==> src/rtl/ram_wb_packer.sv <==
// Wishbone 32-bit front end for the 4-bit RAM backdoor: splits each host word
// access into one backdoor access per enabled nibble and reassembles read data.
module ram_wb_packer (
  input  logic        clock,
  input  logic        reset_n,
  input  logic        wbs_cyc_i,
  input  logic        wbs_stb_i,
  input  logic        wbs_we_i,
  input  logic [3:0]  wbs_sel_i,
  input  logic [31:0] wbs_adr_i,
  input  logic [31:0] wbs_dat_i,
  output logic [31:0] wbs_dat_o,
  output logic        wbs_ack_o,
  output logic        ram_cyc_o,
  output logic        ram_stb_o,
  output logic        ram_we_o,
  output logic [31:0] ram_adr_o,
  output logic [31:0] ram_dat_o,
  input  logic [31:0] ram_dat_i,
  input  logic        ram_ack_i,
  output logic        busy
);

  typedef enum logic [1:0] {
    ST_IDLE = 2'd0,
    ST_RUN  = 2'd1,
    ST_ACK  = 2'd2
  } state_t;

  state_t      r_state;
  logic        r_we;
  logic        r_region;
  logic [2:0]  r_word;
  logic [31:0] r_data;
  logic [7:0]  r_mask;
  logic [2:0]  r_idx;
  logic        r_abort;
  logic [31:0] r_dat_o;
  logic        r_ack;
  logic        r_stb;
  logic        r_cyc;
  logic        r_ram_we;
  logic [31:0] r_ram_adr;
  logic [31:0] r_ram_dat;
  logic        r_busy;

  state_t      w_state_nxt;
  logic        w_we_nxt;
  logic        w_region_nxt;
  logic [2:0]  w_word_nxt;
  logic [31:0] w_data_nxt;
  logic [7:0]  w_mask_nxt;
  logic [2:0]  w_idx_nxt;
  logic        w_abort_nxt;
  logic [31:0] w_dat_o_nxt;
  logic        w_ack_nxt;
  logic        w_stb_nxt;
  logic        w_ram_we_nxt;
  logic [31:0] w_ram_adr_nxt;
  logic [31:0] w_ram_dat_nxt;
  logic        w_busy_nxt;

  logic [7:0]  w_req_mask;
  logic [2:0]  w_req_idx;
  logic [2:0]  w_req_word;
  logic [2:0]  w_run_idx;
  logic        w_unused;

  // Reads touch every nibble; writes only the nibbles of selected byte lanes.
  function automatic logic [7:0] f_nibble_mask(input logic we, input logic [3:0] sel);
    logic [7:0] m;
    if (we) begin
      m = {sel[3], sel[3], sel[2], sel[2], sel[1], sel[1], sel[0], sel[0]};
    end else begin
      m = 8'hFF;
    end
    return m;
  endfunction

  function automatic logic [2:0] f_lowest(input logic [7:0] m);
    logic [2:0] r;
    r = 3'd0;
    for (int k = 7; k >= 0; k--) begin
      if (m[k]) begin
        r = k[2:0];
      end
    end
    return r;
  endfunction

  function automatic logic [3:0] f_nibble(input logic [31:0] d, input logic [2:0] i);
    logic [31:0] s;
    s = d >> {i, 2'b00};
    return s[3:0];
  endfunction

  // Status words sit above the memory words; only one word bit is decoded there.
  function automatic logic [31:0] f_ram_adr(input logic region, input logic [2:0] word,
                                            input logic [2:0] idx);
    logic [31:0] a;
    if (region) begin
      a = {23'h0, 1'b1, 2'b00, word[0], idx, 2'b00};
    end else begin
      a = {23'h0, 1'b0, word, idx, 2'b00};
    end
    return a;
  endfunction

  assign w_req_mask = f_nibble_mask(wbs_we_i, wbs_sel_i);
  assign w_req_idx  = f_lowest(w_req_mask);
  assign w_req_word = wbs_adr_i[8] ? {2'b00, wbs_adr_i[2]} : wbs_adr_i[4:2];
  assign w_run_idx  = f_lowest(r_mask);
  assign w_unused   = &{1'b0, ram_dat_i[31:4], wbs_adr_i[31:9], wbs_adr_i[1:0]};

  // Next-state and next-output logic for the request sequencer.
  always_comb begin
    w_state_nxt   = r_state;
    w_we_nxt      = r_we;
    w_region_nxt  = r_region;
    w_word_nxt    = r_word;
    w_data_nxt    = r_data;
    w_mask_nxt    = r_mask;
    w_idx_nxt     = r_idx;
    w_abort_nxt   = r_abort;
    w_dat_o_nxt   = r_dat_o;
    w_ack_nxt     = 1'b0;
    w_stb_nxt     = r_stb;
    w_ram_we_nxt  = r_ram_we;
    w_ram_adr_nxt = r_ram_adr;
    w_ram_dat_nxt = r_ram_dat;
    case (r_state)
      ST_IDLE: begin
        w_abort_nxt = 1'b0;
        if (wbs_cyc_i && wbs_stb_i && !r_ack) begin
          w_we_nxt     = wbs_we_i;
          w_region_nxt = wbs_adr_i[8];
          w_word_nxt   = w_req_word;
          w_data_nxt   = wbs_dat_i;
          w_dat_o_nxt  = 32'h0;
          if (w_req_mask == 8'h00) begin
            w_state_nxt = ST_ACK;
            w_mask_nxt  = 8'h00;
          end else begin
            w_state_nxt   = ST_RUN;
            w_idx_nxt     = w_req_idx;
            w_mask_nxt    = w_req_mask & (w_req_mask - 8'd1);
            w_stb_nxt     = 1'b1;
            w_ram_we_nxt  = wbs_we_i;
            w_ram_adr_nxt = f_ram_adr(wbs_adr_i[8], w_req_word, w_req_idx);
            w_ram_dat_nxt = {28'h0, f_nibble(wbs_dat_i, w_req_idx)};
          end
        end else begin
          w_state_nxt = ST_IDLE;
        end
      end
      ST_RUN: begin
        if (!wbs_cyc_i) begin
          w_abort_nxt = 1'b1;
        end else begin
          w_abort_nxt = r_abort;
        end
        if (ram_ack_i) begin
          if (!r_we) begin
            w_dat_o_nxt[{r_idx, 2'b00} +: 4] = ram_dat_i[3:0];
          end else begin
            w_dat_o_nxt = r_dat_o;
          end
          // r_mask holds the enabled nibbles still to issue after the current one.
          if (r_abort || !wbs_cyc_i) begin
            w_state_nxt = ST_IDLE;
            w_stb_nxt   = 1'b0;
            w_mask_nxt  = 8'h00;
            w_abort_nxt = 1'b0;
          end else if (r_mask == 8'h00) begin
            w_state_nxt = ST_ACK;
            w_stb_nxt   = 1'b0;
          end else begin
            w_idx_nxt     = w_run_idx;
            w_mask_nxt    = r_mask & (r_mask - 8'd1);
            w_ram_adr_nxt = f_ram_adr(r_region, r_word, w_run_idx);
            w_ram_dat_nxt = {28'h0, f_nibble(r_data, w_run_idx)};
          end
        end else begin
          w_state_nxt = ST_RUN;
        end
      end
      ST_ACK: begin
        w_ack_nxt   = 1'b1;
        w_state_nxt = ST_IDLE;
      end
      default: begin
        w_state_nxt = ST_IDLE;
        w_stb_nxt   = 1'b0;
      end
    endcase
    w_busy_nxt = (w_state_nxt != ST_IDLE);
  end

  // State and output registers with synchronous active-low reset.
  always_ff @(posedge clock) begin
    if (!reset_n) begin
      r_state   <= ST_IDLE;
      r_we      <= 1'b0;
      r_region  <= 1'b0;
      r_word    <= 3'd0;
      r_data    <= 32'h0;
      r_mask    <= 8'h00;
      r_idx     <= 3'd0;
      r_abort   <= 1'b0;
      r_dat_o   <= 32'h0;
      r_ack     <= 1'b0;
      r_stb     <= 1'b0;
      r_cyc     <= 1'b0;
      r_ram_we  <= 1'b0;
      r_ram_adr <= 32'h0;
      r_ram_dat <= 32'h0;
      r_busy    <= 1'b0;
    end else begin
      r_state   <= w_state_nxt;
      r_we      <= w_we_nxt;
      r_region  <= w_region_nxt;
      r_word    <= w_word_nxt;
      r_data    <= w_data_nxt;
      r_mask    <= w_mask_nxt;
      r_idx     <= w_idx_nxt;
      r_abort   <= w_abort_nxt;
      r_dat_o   <= w_dat_o_nxt;
      r_ack     <= w_ack_nxt;
      r_stb     <= w_stb_nxt;
      r_cyc     <= w_stb_nxt;
      r_ram_we  <= w_ram_we_nxt;
      r_ram_adr <= w_ram_adr_nxt;
      r_ram_dat <= w_ram_dat_nxt;
      r_busy    <= w_busy_nxt;
    end
  end

  assign wbs_dat_o = r_dat_o;
  assign wbs_ack_o = r_ack;
  assign ram_cyc_o = r_cyc;
  assign ram_stb_o = r_stb;
  assign ram_we_o  = r_ram_we;
  assign ram_adr_o = r_ram_adr;
  assign ram_dat_o = r_ram_dat;
  assign busy      = r_busy;

endmodule

==> config.mk <==
export PLATFORM = ihp-sg13g2
export DESIGN_NAME = ram_wb_packer
export DESIGN_NICKNAME = d
export VERILOG_FILES = /design/src/rtl/ram_wb_packer.sv
export SDC_FILE = /design/constraint.sdc
export NUM_CORES = 1
export LEC_CHECK = 0
export ABC_AREA = 1
export ABC_CLOCK_PERIOD_IN_PS = 1900
export BUFFER_PORTS_ARGS = -buffer_cell sg13g2_buf_4
export CORE_UTILIZATION = 45
export CTS_CLUSTER_DIAMETER = 40
export DETAILED_ROUTE_END_ITERATION = 16
export GPL_ROUTABILITY_DRIVEN = 0
export HOLD_SLACK_MARGIN = 0.08
export PLACE_DENSITY = 0.75
export SYNTH_ARGS = -nofsm -noshare
export SYNTH_HDL_FRONTEND = slang
export SYNTH_SLANG_ARGS = --single-unit
==> constraint.sdc <==
create_clock -name clock -period 1.9 [get_ports clock]
set_clock_uncertainty 0.2 [all_clocks]
set_input_delay 0.095 -clock clock [delete_from_list [all_inputs] [get_ports clock]]
set_output_delay 0.095 -clock clock [all_outputs]
set_load 0.01 [all_outputs]
==> summary.txt <==
Drt
  • # DRC: 0
  • Detailed Route WL: 21500 µm
  • First-pass DRT Iterations: 4
  • Vias per std cell: 5.06
  • WL/cell: 22.0 µm
  • Initial DRC Count: 354
  • DR WL Metal3: 9250 µm
  • Routed Antenna Nets: 0
  • Vias: 4933
  • Metal2 wire length: 11400 µm
  • Metal4 WL: 778 µm

Power
  • LEAKAGE: 0.571 µW
  • Peak supply drop: 5680 µV
  • Power per cell area: 546 mW/mm²
  • Total power draw: 7270 µW

GRT
  • Grt ovf: 0
  • First-pass GRT wire length: 33300 µm
  • Pin count of the biggest net entering global routing: 17
  • Initial antenna violation count: 0
  • Vias in the first global route: 5084
  • Total GRT Usage: 0.0876

Worst setup path
  • Crit Reg-Reg Startpoint: r_state[1]
  • Cells on worst reg2reg path: 12
  • Crit. End Element: register
  • Critical Path Start Type: input port
  • Worst EP arrival: 1.76 ns
  • Critical path launch point: wbs_cyc_i
  • Crit path max fanout: 6
  • Flop2flop setup slack: 0.15 ns
  • Setup CP Type: in -> reg
  • Reg2reg end: ram_dat_o[3]
  • Crit path required time: 1.87 ns
  • Crit path capture: ram_dat_o[3]

Synthesis
  • Post-synthesis sequential area ratio: 0.476
  • Share of the synthesized area in the top cell type: 0.476
  • Synth Warn #: 1
  • Post-Syn Area per Cell: 13.8 µm²
  • Mapped Area: 0.00967 mm²
  • Cells after Synth: 699
  • Distinct cells, synth: 29
  • Post-synthesis register bit count: 94
  • Leading area contributor after synthesis: dfrbpq_1
  • Largest cells by area after synthesis: dfrbpq_1 (48%), a21oi_1 (9.4%), o21ai_1 (7.9%), nand2_1 (7.0%), buf_1 (5.3%)

Final layout
  • Fin util: 0.636
  • Share of layout cells above drive strength 1: 0.161
  • Fillers: 1076
  • Final nets: 1080
  • Commonest non-fill, non-tap cell in the layout: a21oi_1
  • Area grow syn2layout: 37.7%
  • Commonest non-fill, non-tap cells in the layout: a21oi_1 (100), buf_4 (97), dfrbpq_1 (94), tiehi (94), nand2_1 (93)
  • Final Instance Area: 0.0133 mm²
  • Inserted Diodes: 0

Clock network
  • Worst skew pair latency: 0.29 ns
  • CTS tree: built
  • Clk buf depth: 2
  • CTS root buffer: buf_8
  • Num CTS Buffers: 17
  • CTS sink count: 94
  • H-tree depth: 4
  • Worst-path clk slew: 0.03 ns

Run
  • MaxCap Viol Count: 0

Timing
  • Max-fanout violation count: 1
  • Final setup margin: 0.110 ns
  • Fmax: 559 MHz
  • Slew headroom: 0.849
  • Final hold viol count: 0
  • Slew Limit Fails: 0
  • Setup tns final: 0 ns
  • Tcrit/Tclk final: 0.942
  • Tightest Pin Transition: 0.379 ns
  • Final setup violation count: 0
  • Min Tclk post-route: 1.79 ns

Die
  • Die span in y: 182 µm
  • I/O Pins: 207
  • # rows: 38
  • Die width: 182 µm
  • DIE AREA: 0.0330 mm²
  • Num tapcells: 0
  • Effective utilization at floorplan: 0.461
  • Core box area: 0.0210 mm²

Hold path
  • Class of the most critical hold timing path: reg -> reg
  • HP Start: wbs_dat_o[8]

Place
  • Area post-placement: 0.0117 mm²
  • Pre-CTS setup slack: 0.178 ns
  • Port Buffers: 97
  • DP HPWL: 16600 µm

Run status
  • Outcome: complete, but fails checks
  • Failing checks: fanout limit
[logic make-up (layout without fill, tap and decap cells)]
group / after synthesis / after routing / share of synthesized area
AOI/OAI and AO/OA: 194 / 194 / 0.186
buffers and inverters: 174 / 304 / 0.135
other: 2 / 147 / 0.00150
DFF: 94 / 94 / 0.476
and+or+nand+nor: 235 / 235 / 0.201
[stage by stage]
step | cells | hold WS (ns)
CTS | 971 | 0.0941
floorplan | 844 | -0.00549
detailed placement | 899 | 0.0785
global route | 974 | 0.111
finish | 974 | 0.0906
global placement | 899 | 0.0747
[layout make-up]
class                      instances  area [µm²]  share of cell area
tie                              147        1070              0.0801
sequential                        94        4600               0.346
clock inverter                     2        10.9            0.000817
multi-input combinational        429        3750               0.281
inverter                          89         510              0.0383
timing repair buffer             196        2630               0.197
clock buffer                      17         749              0.0563
[sequential cells by signal, summed over array words and instances (netlist names)]
register	count
busy	1
r_abort	1
r_data	32
r_idx	2
r_mask	7
r_region	1
r_state	2
r_we	1
r_word	3
ram_adr_o	5
ram_cyc_o	1
ram_dat_o	4
ram_we_o	1
wbs_ack_o	1
wbs_dat_o	32
[per-layer routing]
metal | share of wire | global-route usage | up-vias
Metal5 | 0 | 0 | -
Metal4 | 0.036 | 0.00123 | 0
Metal3 | 0.43 | 0.133 | 102
Metal2 | 0.53 | 0.227 | 2139
Metal1 | - | - | 2692
[how the worst min path moves through the flow]
stage	cells past startpoint	end
3_5_place_dp	3	r_data[26]
3_3_place_gp	3	r_data[26]
6_report	2	wbs_dat_o[8]
4_1_cts	2	wbs_dat_o[8]
5_1_grt	2	r_data[23]
2_1_floorplan	2	r_data[26]
[repair_timing]
action	in CTS	in global routing
hold endpoints to repair	94	0
endpoints found under the setup margin	0	9
hold buffers	53	0
setup buffers	0	3
gates resized for setup	0	2
[worst max-delay path, stage by stage]
cell and delay, ns:
dlygate4sd3_1 0.36, buf_4 0.09, nand3b_1 0.14, a21oi_2 0.10, dlygate4sd3_1 0.38, inv_1 0.04, a21oi_2 0.15, inv_4 0.06
nor3_1 0.13, nand2_1 0.08, nor2b_1 0.09, nor2b_1 0.04
[synth_stat cells (all sizes together)]
cell type / count
nand2: 103
nor3: 17
a21o: 2
tiehi: 1
nand2b: 1
or2: 1
inv: 89
nor2: 62
tielo: 1
buf: 85
nand4: 2
a21oi: 105
nand3: 33
o21ai: 84
a22oi: 3
nand3b: 1
and3: 1
dfrbpq: 94
nor2b: 14
[power breakdown]
group          total [µW]  internal (µW)  switching, µW
logic                1990            782           1200
clock network        1860           1260            598
registers            3430           3290            140
total                7270           5330           1940
Power figures use the tool's default switching activity.
